File: src/rtl/hb_cipher_round_ctrl.sv
// Iterative Hummingbird-style 16-bit block-cipher round controller: one key-mix/S-box/L step per clock.
// Optional HB_ZEROIZE_EN clears state and round keys on output handshake and gates dout to 0 when idle.
module hb_cipher_round_ctrl #(
   parameter int ROUNDS = 4
) (
   input  logic        clk,
   input  logic        rst,
   input  logic        in_valid,
   output logic        in_ready,
   input  logic        mode,
   input  logic [15:0] din,
   input  logic [63:0] key,
   output logic [15:0] sb_x,
   output logic        sb_inv,
   input  logic [15:0] sb_y,
   output logic        out_valid,
   input  logic        out_ready,
   output logic [15:0] dout,
   output logic        busy
);

   typedef enum logic [1:0] {S_IDLE, S_RUN, S_DONE} state_t;

   localparam logic [3:0] LAST = 4'(ROUNDS);

   state_t           state_q;
   logic [3:0]       cnt_q;
   logic             mode_q;
   logic [15:0]      x_q, x_d;
   logic [3:0][15:0] k_q;
   logic             out_valid_q, busy_q;
   logic [15:0]      rka, rkb;

   function automatic logic [15:0] rotl(input logic [15:0] m, input int r);
      return (m << r) | (m >> (16 - r));
   endfunction

   function automatic logic [15:0] l_enc(input logic [15:0] m);
      return m ^ rotl(m, 6) ^ rotl(m, 10);
   endfunction

   function automatic logic [15:0] l_dec(input logic [15:0] m);
      return m ^ rotl(m, 2) ^ rotl(m, 4) ^ rotl(m, 12) ^ rotl(m, 14);
   endfunction

   assign rka = k_q[0] ^ k_q[2];
   assign rkb = k_q[1] ^ k_q[3];

   // Decrypt walks the round keys backwards: step cnt undoes round ROUNDS-cnt.
   always_comb begin
      sb_x   = '0;
      sb_inv = 1'b0;
      x_d    = x_q;
      if (state_q == S_RUN) begin
         if (!mode_q) begin
            if (cnt_q < LAST) begin
               sb_x = x_q ^ k_q[cnt_q[1:0]];
               x_d  = l_enc(sb_y);
            end else begin
               sb_x = x_q ^ rka;
               x_d  = sb_y ^ rkb;
            end
         end else begin
            sb_inv = 1'b1;
            if (cnt_q == 4'd0) begin
               sb_x = x_q ^ rkb;
               x_d  = sb_y ^ rka;
            end else begin
               sb_x = l_dec(x_q);
               x_d  = sb_y ^ k_q[2'(LAST - cnt_q)];
            end
         end
      end
   end

   always_ff @(posedge clk) begin
      if (rst) begin
         state_q     <= S_IDLE;
         cnt_q       <= '0;
         mode_q      <= 1'b0;
         x_q         <= '0;
         k_q         <= '0;
         out_valid_q <= 1'b0;
         busy_q      <= 1'b0;
      end else begin
         case (state_q)
            S_IDLE: begin
               if (in_valid) begin
                  x_q     <= din;
                  k_q     <= key;
                  mode_q  <= mode;
                  cnt_q   <= '0;
                  busy_q  <= 1'b1;
                  state_q <= S_RUN;
               end
            end
            S_RUN: begin
               x_q   <= x_d;
               cnt_q <= cnt_q + 4'd1;
               if (cnt_q == LAST) begin
                  out_valid_q <= 1'b1;
                  state_q     <= S_DONE;
               end
            end
            S_DONE: begin
               if (out_ready) begin
                  out_valid_q <= 1'b0;
                  busy_q      <= 1'b0;
                  state_q     <= S_IDLE;
`ifdef HB_ZEROIZE_EN
                  x_q <= '0;
                  k_q <= '0;
`endif
               end
            end
            default: state_q <= S_IDLE;
         endcase
      end
   end

   // in_ready must already read 0 during the reset cycle itself.
   assign in_ready  = (state_q == S_IDLE) && !rst;
   assign out_valid = out_valid_q;
   assign busy      = busy_q;

`ifdef HB_ZEROIZE_EN
   assign dout = out_valid_q ? x_q : 16'h0000;
`else
   assign dout = x_q;
`endif

endmodule

File: config.mk
export PLATFORM = ihp-sg13g2
export DESIGN_NAME = hb_cipher_round_ctrl
export DESIGN_NICKNAME = d
export VERILOG_FILES = /design/src/rtl/hb_cipher_round_ctrl.sv
export SDC_FILE = /design/constraint.sdc
export NUM_CORES = 1
export LEC_CHECK = 0
export BUFFER_PORTS_ARGS = -buffer_cell sg13g2_buf_2
export CAP_MARGIN = 20
export CORE_ASPECT_RATIO = 1.5
export CORE_MARGIN = 22
export CORE_UTILIZATION = 64
export CTS_CLUSTER_DIAMETER = 50
export DETAILED_ROUTE_END_ITERATION = 8
export PLACE_DENSITY_LB_ADDON = 0.25
export SYNTH_ARGS = -nofsm -noshare
export SYNTH_HDL_FRONTEND = slang
export SYNTH_SLANG_ARGS = --single-unit
File: constraint.sdc
create_clock -name clk -period 2.95 [get_ports clk]
set_input_delay 0.4425 -clock clk [delete_from_list [all_inputs] [get_ports clk]]
set_output_delay 0.4425 -clock clk [all_outputs]
set_load 0.02 [all_outputs]
Word-level counts from Yosys, hierarchy flattened
Cells that the tools add are included.

word-level totals
  register bits after elaboration = 89
  word-level logic and storage cells = 79

cells by class
  add/sub/neg operators = 2
  $lt $le $gt $ge = 3
  eq/ne operators = 6
  mux-type cells = 26
  bitwise logic cells = 20
  reduce and logical (&&, ||, !) cells = 12

operator list
  operator                                                               number
  16-bit bitwise XOR                                                     14
  16-bit 2-to-1 mux                                                      10
  16-bit binary-select mux with 2-bit select                             2
  16-bit one-hot mux with 2 select lines                                 1
  16-bit by 10-bit bitwise OR with 16-bit output                         1
  16-bit by 12-bit bitwise OR with 16-bit output                         1
  16-bit by 14-bit bitwise OR with 16-bit output                         1
  16-bit by 2-bit bitwise OR with 16-bit output                          1
  16-bit by 4-bit bitwise OR with 16-bit output                          1
  16-bit by 6-bit bitwise OR with 16-bit output                          1
  3-bit AND reduction                                                    3
  4-bit one-hot mux with 2 select lines                                  1
  2-bit by 3-bit < comparator with 1-bit output, second input constant   2
  2-bit 2-to-1 mux                                                       3
  2-bit one-hot mux with 3 select lines                                  1
  2-bit nonzero test                                                     3
  1-bit 2-to-1 mux                                                       5
  4-bit by 1-bit adder with 4-bit output, second input constant          1
  4-bit by 3-bit equality test with 1-bit output, second input constant  1
  4-bit zero test                                                        1
  4-bit by 3-bit < comparator with 1-bit output, second input constant   1
  4-bit 2-to-1 mux                                                       1
  2-bit != test, second input constant                                   2
  1-bit one-hot mux with 2 select lines                                  2
  other kinds (8)                                                        9

Longest topological paths before layout
Gate-level depths: netlist of the first run.

  depth in word-level cells = 8
  gate-level depth with buffers = 9
  depth with buffers taken out = 6

Least setup slack after synthesis of the first run
OpenSTA, ideal clock, no wires.

  path kind = flip-flop to output port
  start point = register cnt_q[3]
  end point = output port sb_x[13]
  arrival time = 1.193 ns
  data required time = 2.508 ns
  path slack = 1.315 ns
  cell stages (with the launch flop) = 10
  path through = dfrbpq_1 buf_16 nor2_2 buf_8 buf_16 o21ai_1 o21ai_1 o21ai_1 xor2_1 a221oi_1

on the way
  word-level cells in the longest chain between the ends = 4

RTL lines
  what                                                                              line    source
  from (decl)                                                                       27      logic [3:0] cnt_q;
  from (signal assigned)                                                            99      cnt_q <= cnt_q + 4'd1;
  4-bit by 3-bit < comparator with 1-bit output or 4-bit zero test (tied branches)  56, 65
  16-bit 2-to-1 mux, on equally long branches                                       56, 65
  16-bit 2-to-1 mux *                                                               55      if (!mode_q) begin
  16-bit 2-to-1 mux *                                                               54      if (state_q == S_RUN) begin
  to (decl)                                                                         13      output logic [15:0] sb_x,

Mark *: on every way between the ends. The rest lies on a longest branch, timed or not.

Worst setup path in the final report of the first run
  start point = register cnt_q[3]
  end point = output port sb_x[8]

Same word-level chain as after synthesis.

==> results.md, run 1 <==
* Routed wl Metal3 at 14.7 mm
* Sequential cell area at ~4400 sq um
* Maximum operating frequency at 0.413 GHz
* CORE AREA at 21200 sq um
* Placed Area at between 15000 and 20000 sq um
* CTS resizes at 0
* Failing checks: fanout limit
* Port bufs at roughly 140
* Cell Pwr Density at roughly 230 nW/um^2
* Post-synthesis cell type count at 36
* Yosys warning total at 1
* Routed length on Metal2 at roughly 16 mm
* Synthesized area per cell at 13.6 sq um
* Post-CTS Setup Inserts at 0
* WHS at between 300 and 400 ps
* Endpoints failing hold at 0
* Buf/Inv on CP at 5
* Rows at 47
* DP Worst Slack at approximately 900 ps
* Slew @ Worst Pin at approximately 550 ps
* Critical Path AT at about 2000 ps
* Multi-input gate area at 8220 sq um
* Cell family with most CP delay: buffers and inverters
* Total CTS buffers at 17
* Clock Skew at 12.0 ps
* Register bit total from synthesis at 89
* Worst Setup Path Type: flip-flop to output pin
* CTS tree: done
* Routed wl Metal4 at approximately 3 mm
* Initial Util at 0.650
* Slew Limit Fails at 0
* Critical-path cell list: buf_1 -> nor2_2 -> buf_1 -> buf_1 -> buf_1 -> o21ai_1 -> a221oi_1 -> a22oi_1 -> xor2_1 -> nor2_2 -> buf_2
* Drc violations at 0
* CP Launch Type: flip-flop
* Top sig layer: Metal5
* Mapped Cells at between 1k and 1.5k
* Ports at 137
* Critical path's largest stage delay at roughly 210 ps
* N_diodes at 0
* Total routed wirelength at ~34 mm
* Vias per cell at around 6.2
* 1st-iter DRT viols at roughly 550
* Max-cap viol count at 0
* Chip width at roughly 160 microns
* Bufs on Longest Clock Path at 2
* Sequential fraction of the synthesis area at 0.316
* Clk sink count at between 80 and 90
* Total Routing Usage GR at 0.123
* RD Place Congestion at 0.550
* Critical Path RT at approximately 2500 ps
* IR drop worst, VDD at 4900 uV
* Slew headroom at 0.782
* Final nets at ~1.4k
* Via count at 7818
* Unrepaired setup endpoints after global routing: false
* Leakage at between 300 and 400 nW
* N_taps at 0
* Crit path max fanout at 8
* Status: finished with violations
* Max-fanout violation count at 1
* Mapped cell area at ~14000 sq um
* Worst path most repeated cell: buf_1
* Hold buffer count at CTS at 0
* Worst setup EP type: output pin
* H-Tree Depth at 4
* Clock slew at reported path FFs at approximately 30 ps
* First-pass GRT wire length at between 50 and 60 mm
* Remaining antenna violation count after routing at 0
* Largest net degree at the start of global routing at 17
* GRT overflow at 0
* Final HPWL DP at 27.5 mm
* Setup ws final at around 530 ps
* Root Driver: buf_8
* HP Class: primary input to flip-flop
* Final Power at roughly 3.7 mW
* Layout cell share with drive strength beyond 1 at 0.133
* Count of final setup violators at 0
* Slowest CP cell: dfrbpq_1
* WL per Instance at ~27 microns
* Vias in the first global route at between 7k and 8k
* Die area at between 30000 and 40000 sq um
* Worst-skew pair later-pin latency at around 310 ps
* Tcrit/Tclk final at 0.821
* Antenna violations before repair at 0
* Post-route minimum period at 2420 ps
* Die Ht at between 200 and 250 microns
* First-pass DRT Iterations at 5
* Layout area overhead at 16.6%
* Filler cells at ~1.1k
* Final instance area at roughly 16000 sq um
* Setup TNS at 0 ps
## worst reg2reg max path, stage by stage (launching register included)
cell	delay [ps]
dfrbpq_1	210
buf_1	130
nor2_2	140
buf_1	180
buf_1	130
buf_1	150
buf_1	190
mux2_1	200
a221oi_1	200
or2_1	130
and3_1	110
o21ai_1	60
## state kept, by name, indices dropped and copies added (netlist names)
signal	count
out_valid	1
state_q	2
cnt_q	4
mode_q	1
k_q	64
busy	1
dout	16
## report_power, final
part | internal, mW | switching [mW]
combinational | 0.311 | 0.390
sequential | 1.72 | 0.0882
clock | 0.819 | 0.407
total | 2.85 | 0.885
## area by class of cell
type / count / share of cell area
clock inverter: 7 / 0.00237
multi-input combinational: 802 / 0.511
tie: 89 / 0.0401
timing repair buffer: 237 / 0.122
clock buffer: 17 / 0.0466
sequential: 89 / 0.271
inverter: 19 / 0.00677
## stage by stage
stage | instances | util
2_1_floorplan | 1103 | -
3_3_place_gp | 1236 | 0.721
3_5_place_dp | 1236 | 0.721
4_1_cts | 1260 | 0.758
5_1_grt | 1260 | 0.758
6_report | 1260 | 0.758
## synthesized netlist by cell type
library cell	count	area share
a221oi_1	23	0.024
mux2_1	12	0.016
nor2b_2	1	0.00092
or2_1	18	0.012
nor4_1	6	0.0047
buf_8	7	0.012
a22oi_1	24	0.019
xnor2_1	69	0.073
nand3_1	11	0.0072
nor3_1	23	0.015
or4_1	1	0.0011
buf_16	2	0.0066
nor3_2	2	0.0024
buf_2	34	0.022
nand2b_1	18	0.012
nor2b_1	15	0.0099
dfrbpq_1	89	0.32
and4_1	2	0.0021
nand2_1	203	0.11
inv_1	16	0.0063
nand2_2	3	0.0024
nor4_2	1	0.0016
and3_1	8	0.0074
a21o_1	8	0.0074
nor2_1	53	0.028
nor2_2	5	0.0039
inv_2	3	0.0016
nand4_1	4	0.0032
o21ai_1	91	0.060
buf_4	13	0.014
xor2_1	55	0.058
a21oi_1	110	0.072
mux4_1	11	0.030
buf_1	48	0.025
tiehi	1	0.00053
and2_1	25	0.016
## final timing paths
check        depth (start not counted)     start        to  slack [ps]
max                                 11  cnt_q[3]   sb_x[8]         530
min                                  3   key[63]   k_q[63]         310
max reg2reg                         11  cnt_q[3]  dout[15]        1010
min reg2reg                          2   k_q[21]   k_q[21]         340
## per-layer routing
metal | up-vias | track usage
Metal3 | 384 | 0.188
Metal2 | 3538 | 0.304
Metal1 | 3894 | -
Metal4 | 2 | 0.0138
Metal5 | - | 0
## placed cells by master (no fill, tap or decap), drive strengths merged
cell type / Yosys / routed
buf: 104 / 254
nand2: 206 / 206
a21oi: 110 / 110
o21ai: 91 / 91
dfrbpq: 89 / 89
tiehi: 1 / 89
xnor2: 69 / 69
nor2: 58 / 58
xor2: 55 / 55
inv: 19 / 26
and2: 25 / 25
nor3: 25 / 25
a22oi: 24 / 24
a221oi: 23 / 23
nand2b: 18 / 18
or2: 18 / 18
nor2b: 16 / 16
mux2: 12 / 12
mux4: 11 / 11
nand3: 11 / 11
and3: 8 / 8
a21o: 8 / 8
nor4: 7 / 7
nand4: 4 / 4
and4: 2 / 2
or4: 1 / 1
## kinds of logic (layout without fill, tap and decap cells)
logic type	Yosys count	after routing	share of synthesized area
buf+inv	123	280	0.0877
mux	23	23	0.0462
flops	89	89	0.316
xor+xnor	124	124	0.130
compound gates	256	256	0.183
simple gates	399	399	0.237
other cells	1	89	0.000526
(Power assumes the default switching activity.)
==> run 2, diff against run 1 <==
--- a/config.mk
+++ b/config.mk
@@ -9,7 +9,7 @@
 export CAP_MARGIN = 20
 export CORE_ASPECT_RATIO = 1.5
 export CORE_MARGIN = 22
-export CORE_UTILIZATION = 64
+export CORE_UTILIZATION = 59
 export CTS_CLUSTER_DIAMETER = 50
 export DETAILED_ROUTE_END_ITERATION = 8
 export PLACE_DENSITY_LB_ADDON = 0.25
==> constraint.sdc (replaced) <==
create_clock -name clk -period 2.38 [get_ports clk]
set_input_delay 0.357 -clock clk [delete_from_list [all_inputs] [get_ports clk]]
set_output_delay 0.357 -clock clk [all_outputs]
set_load 0.02 [all_outputs]
==> run 2 against run 1 <==
Against the previous run:
- the run still ends with fanout limit unresolved
- clock skew down 3.4 ps
- non-clock buffer count is 7 higher
- worst hold slack got worse by 83 ps
- die area grew 6.5%
- flip-flop and latch count stayed put
- power up 24%
- first-iteration DRC count shrank 11%
- final area grew 0.33%
- sequential power grew 24%
- worst setup slack worse by 330 ps
- critical path type unchanged
- final cell count up 0.56%
- utilization is 5.7 points lower
==> results.md, run 2 (synthesized netlist as in run 1, its figures left out) <==
* Final nets at 1363 (+0.52%)
* Clk sink count at 89 (unchanged)
* Clock Skew at 8.57 ps (-3.44 ps)
* Worst path most repeated cell: buf_1
* Most common cell after layout, fill and taps aside: nand2_1
* Final HPWL DP at 27.8 mm (+0.82%)
* Remaining antenna violation count after routing at 0 (unchanged)
* Max-cap viol count at 0 (unchanged)
* 1st-iter DRT viols at 491 (-11%)
* Slowest CP cell: dfrbpq_1
* Antenna violations before repair at 0 (unchanged)
* Placed Area at 15400 sq um (+0.34%)
* CORE AREA at 23000 sq um (+8.4%)
* Switch Pwr at 1.09 mW (+23%)
* Setup ws final at 201 ps (-329 ps)
* Critical Path RT at 2020 ps (-490 ps)
* Drc violations at 0 (unchanged)
* Layout cell share with drive strength beyond 1 at 0.133 (about the same)
* Slew @ Worst Pin at 515 ps (-31.6 ps)
* Total CTS buffers at 17 (unchanged)
* Failing checks: fanout limit
* First-pass GRT wire length at 51.8 mm (+1.6%)
* WHS at 226 ps (-83.1 ps)
* Metal2 Use GR at 0.295 (-0.00963)
* Unrepaired setup endpoints after global routing: false
* Vias per cell at 6.18 (-0.46%)
* Top Usage Layer GRT: Metal2
* Final Power at 4.63 mW (+24%)
* RD Place Congestion at 0.572 (+4.1%)
* Initial Util at 0.599 (-0.0506)
* Slew headroom at 0.795 (+0.0126)
* Rows at 49 (+4.3%)
* Sequential cell area at 4360 sq um (unchanged)
* Setup TNS at 0 ps (unchanged)
* Port bufs at 136 (unchanged)
* Via count at 7825 (+0.090%)
* Post-CTS Setup Inserts at 0 (unchanged)
* Total Routing Usage GR at 0.117 (-0.00626)
* Cell Pwr Density at 287 nW/um^2 (+23%)
* Worst-skew pair later-pin latency at 300 ps (about the same)
* Metal3 usage at 0.181 (-0.00665)
* Seq pwr share at 0.484 (about the same)
* Largest net degree at the start of global routing at 17 (unchanged)
* Root Driver: buf_8
* Switch share at 0.235 (-0.00206)
* Worst setup EP type: output pin
* HP Class: primary input to flip-flop
* Final instance area at 16100 sq um (+0.33%)
* Max reg flops at 64 (unchanged)
* Post-route minimum period at 2180 ps
* IR drop worst, VDD at 6270 uV (+28%)
* Hold buffer count at CTS at 0 (unchanged)
* Count of final setup violators at 0 (unchanged)
* Routed wl Metal3 at 15.0 mm (+2.0%)
* GRT overflow at 0 (unchanged)
* N_diodes at 0 (unchanged)
* Most frequent cells in the layout: 203 x nand2_1, 137 x buf_2, 110 x a21oi_1
* Maximum operating frequency at 0.459 GHz
* Clock slew at reported path FFs at 30 ps (about the same)
* Cell Int Power at 3.54 mW (+24%)
* Endpoints failing hold at 0 (unchanged)
* Slew Limit Fails at 0 (unchanged)
* Gate power share at 0.191 (+0.003)
* Filler cells at 1221 (+16%)
* Clock power frac at 0.325 (-0.003)
* Die area at 39100 sq um (+6.5%)
* N_taps at 0 (unchanged)
* Ports at 137 (unchanged)
* Max-fanout violation count at 1 (unchanged)
* Worst Setup Path Type: flip-flop to output pin
* CP Launch Type: flip-flop
* CTS tree: done
* Critical path's largest stage delay at 240 ps (+30 ps)
* Most flop-heavy register: k_q
* Multi-input gate area at 8220 sq um (unchanged)
* WL per Instance at 26.9 microns (+0.62%)
* Metal4 GRT Util at 0.00435 (-0.00948)
* First-pass DRT Iterations at 5 (unchanged)
* Chip width at 169 microns (+3.0%)
* Crit path max fanout at 8 (unchanged)
* Layout area overhead at 17.0%
* Die Ht at 231 microns (+3.3%)
* H-Tree Depth at 4 (unchanged)
* Bufs on Longest Clock Path at 2 (unchanged)
* CTS resizes at 0 (unchanged)
* Tcrit/Tclk final at 0.916
* Total routed wirelength at 34.0 mm (+1.2%)
* Vias in the first global route at 7685 (+1.6%)
* Critical Path AT at 1820 ps (-160 ps)
* Routed wl Metal4 at 2.43 mm (-19%)
* Routed length on Metal2 at 16.5 mm (+3.9%)
* Status: finished with violations
* Critical-path cell list: buf_1 -> buf_1 -> buf_1 -> mux4_1 -> nand2_1 -> o21ai_1 -> xnor2_1 -> o21ai_1 -> buf_2
* Leakage at 503 nW (+26%)
* DP Worst Slack at 565 ps (-312 ps)
-- run 2: metal layers --
metal   part of all wire  up-vias
Metal5            0.0011        -
Metal4             0.072       10
Metal3              0.44      352
Metal2              0.49     3562
Metal1                 -     3901
-- run 2: area by class of cell --
cell class                 instances  share of cell area
clock buffer                      17              0.0464
clock inverter                     7             0.00236
inverter                          19             0.00674
multi-input combinational        802               0.509
sequential                        89               0.270
tie                               89              0.0400
timing repair buffer             244               0.125
-- run 2: power groups by stage --
stage / Clock (mW) / Combinational (mW) / Sequential [mW]
final: 1.50 / 0.884 / 2.24
after floorplan: 0 / 0.650 / 2.20
after global placement: 0 / 0.852 / 2.25
after global routing: 1.56 / 0.964 / 2.25
after detailed placement: 0 / 0.864 / 2.26
after CTS: 1.52 / 0.872 / 2.24
-- run 2: worst paths after layout --
kind,from,end,slack (ps),cells after the start
hold / removal,key[31],k_q[31],230,3
setup reg to reg,cnt_q[3],dout[15],550,10
setup / recovery,cnt_q[1],sb_x[4],200,9
hold reg to reg,mode_q,mode_q,320,2
-- run 2: through the flow --
stage | util | instances
after global routing | 0.701 | 1267
after global placement | 0.667 | 1243
after detailed placement | 0.667 | 1243
after floorplan | - | 1103
final | 0.701 | 1267
after CTS | 0.701 | 1267
-- run 2: worst max-delay path, delay by kind of cell, from the launching register on --
family	cells	cell delay, ps
DFF	1	240
buffers and inverters	4	750
and+or+nand+nor	1	50
muxes	1	160
AOI/OAI and AO/OA	2	200
xor gates and xnor gates	1	120
==> run 3, diff against run 2 <==
--- a/config.mk
+++ b/config.mk
@@ -9,7 +9,7 @@
 export CAP_MARGIN = 20
 export CORE_ASPECT_RATIO = 1.5
 export CORE_MARGIN = 22
-export CORE_UTILIZATION = 59
+export CORE_UTILIZATION = 45
 export CTS_CLUSTER_DIAMETER = 50
 export DETAILED_ROUTE_END_ITERATION = 8
 export PLACE_DENSITY_LB_ADDON = 0.25
==> run 3 against run 2 <==
Against the previous run:
- the flow still finishes with violations (fanout limit)
- count of clock-buffer cells in the layout is the same
- combinational power about the same
- worst hold slack got worse by 1.6 ps
- register-to-register slack got worse by 60 ps
- final cell count is 0.47% lower
- power about the same
- sequential share of layout area up 0.055 points
- routed wire length grew 4.7%
- sequential power hardly changed
- critical endpoint is now sb_x[10]
==> results.md, run 3 (synthesized netlist as in run 1, its figures left out) <==
* Status: finished with violations
* Failing checks: fanout limit
* Unrepaired setup endpoints after global routing: false
* Largest net degree at the start of global routing at 17 (unchanged)
* CTS tree: done
* Routed length on Metal2 at 16.5 mm (about the same)
* Worst setup EP type: output pin
* N_taps at 0 (unchanged)
* Worst-skew pair later-pin latency at 300 ps (about the same)
* Vias in the first global route at 7572 (-1.5%)
* Top sig layer: Metal5
* Setup ws final at 132 ps (-68.7 ps)
* Final nets at 1357 (-0.44%)
* Critical Path AT at 1890 ps (+70 ps)
* HP Class: primary input to flip-flop
* Hold buffer count at CTS at 0 (unchanged)
* Final instance area at 16100 sq um (-0.20%)
* IR drop worst, VDD at 18200 uV (+190%)
* Worst Setup Path Type: flip-flop to output pin
* Remaining antenna violation count after routing at 0 (unchanged)
* Most flop-heavy register: k_q
* Filler cells at 1851 (+52%)
* Bufs on Longest Clock Path at 2 (unchanged)
* Slew Limit Fails at 0 (unchanged)
* Routed wl Metal4 at 2.71 mm (+11%)
* Setup TNS at 0 ps (unchanged)
* Root Driver: buf_8
* Leakage at 940 nW (+87%)
* H-Tree Depth at 4 (unchanged)
* Inst Count DP at 1237 (-0.48%)
* WHS at 225 ps (-1.60 ps)
* CORE AREA at 30200 sq um (+31%)
* Total Routing Usage GR at 0.0978 (-0.0193)
* N_diodes at 0 (unchanged)
* Drc violations at 0 (unchanged)
* Max reg flops at 64 (unchanged)
* Cell Pwr Density at 287 nW/um^2 (+0.25%)
* DP Worst Slack at 428 ps (-137 ps)
* Final Instance Count excl. Fillers at 1261 (-0.47%)
* Multi-input gate area at 8220 sq um (unchanged)
* Clock Skew at 10.8 ps (+2.20 ps)
* RD Place Congestion at 0.526 (-8.0%)
* Clk sink count at 89 (unchanged)
* Antenna violations before repair at 0 (unchanged)
* Crit path max fanout at 8 (unchanged)
* Max-fanout violation count at 1 (unchanged)
* Layout cell share with drive strength beyond 1 at 0.139 (+0.00539)
* Die area at 48300 sq um (+24%)
* WL per Instance at 28.3 microns (+5.2%)
* Post-Route Utilization at 0.534 (-0.167)
* Routed wl Metal3 at 16.4 mm (+9.0%)
* CP Launch Type: flip-flop
* Count of final setup violators at 0 (unchanged)
* Clock slew at reported path FFs at 30 ps (about the same)
* Tcrit/Tclk final at 0.945 (+0.0289)
* Post-route minimum period at 2250 ps (+68.7 ps)
* Final Power at 4.63 mW (about the same)
* Critical Path RT at 2020 ps (about the same)
* Placed Area at 15300 sq um (-0.26%)
* 1st-iter DRT viols at 503 (+2.4%)
* Rows at 56 (+14%)
* Initial Util at 0.457 (-0.142)
* Chip width at 187 microns (+11%)
* Sequential cell area at 4360 sq um (unchanged)
* Final HPWL DP at 29.8 mm (+7.2%)
* GRT overflow at 0 (unchanged)
* Worst reg2reg setup slack at 490 ps (-60 ps)
* First-pass GRT wire length at 51.9 mm (about the same)
* Maximum operating frequency at 0.445 GHz (-3.1%)
* Endpoints failing hold at 0 (unchanged)
* Port bufs at 136 (unchanged)
* Ports at 137 (unchanged)
* Total routed wirelength at 35.6 mm (+4.7%)
* Vias per cell at 6.13 (-0.68%)
* Max-cap viol count at 0 (unchanged)
* Layout area overhead at 16.8%
* Most common cell after layout, fill and taps aside: nand2_1
* Slew headroom at 0.773 (-0.0214)
* Total CTS buffers at 17 (unchanged)
* First-pass DRT Iterations at 7 (+2)
* Slew @ Worst Pin at 568 ps (+53.6 ps)
* Most frequent cells in the layout: 203 x nand2_1, 143 x buf_2, 110 x a21oi_1
* Via count at 7735 (-1.2%)
* Die Ht at 258 microns (+12%)
[run 3: power by group]
part / internal, mW / switching [mW]
logic: 0.389 / 0.493
registers: 2.14 / 0.104
clock network: 1.01 / 0.490
total: 3.54 / 1.09
[run 3: final timing paths]
check                               from       end  depth (start not counted)
worst max register to register  cnt_q[1]   dout[3]                         11
worst min register to register   k_q[10]   k_q[10]                          2
worst min-delay path              key[3]    k_q[3]                          3
worst max-delay path            cnt_q[2]  sb_x[10]                          9
[run 3: layout make-up]
class	instances	share of cell area
Tie cell	89	0.0401
Timing Repair Buffer	238	0.123
Clock buffer	17	0.0465
Sequential cell	89	0.271
Clock inverter	7	0.00237
Inverter	19	0.00676
Multi-Input combinational cell	802	0.510
[run 3: metal layers]
metal / vias to the layer above / GRT usage
Metal4: 2 / 0.00523
Metal3: 334 / 0.157
Metal2: 3519 / 0.237
Metal1: 3880 / -
Metal5: - / 0
[run 3: what timing repair did]
item / CTS / global route
setup endpoints to repair: 0 / 7
gates resized for setup: 0 / 4
setup buffers: 0 / 0
endpoints found under the hold margin: 0 / 0
[run 3: critical path, stage by stage (launching register included)]
cell and delay, ps:
dfrbpq_1 230, buf_1 150, or4_1 320, buf_1 170, o21ai_1 70, a22oi_1 90, o21ai_1 80, xor2_1 100
a221oi_1 230, buf_2 160
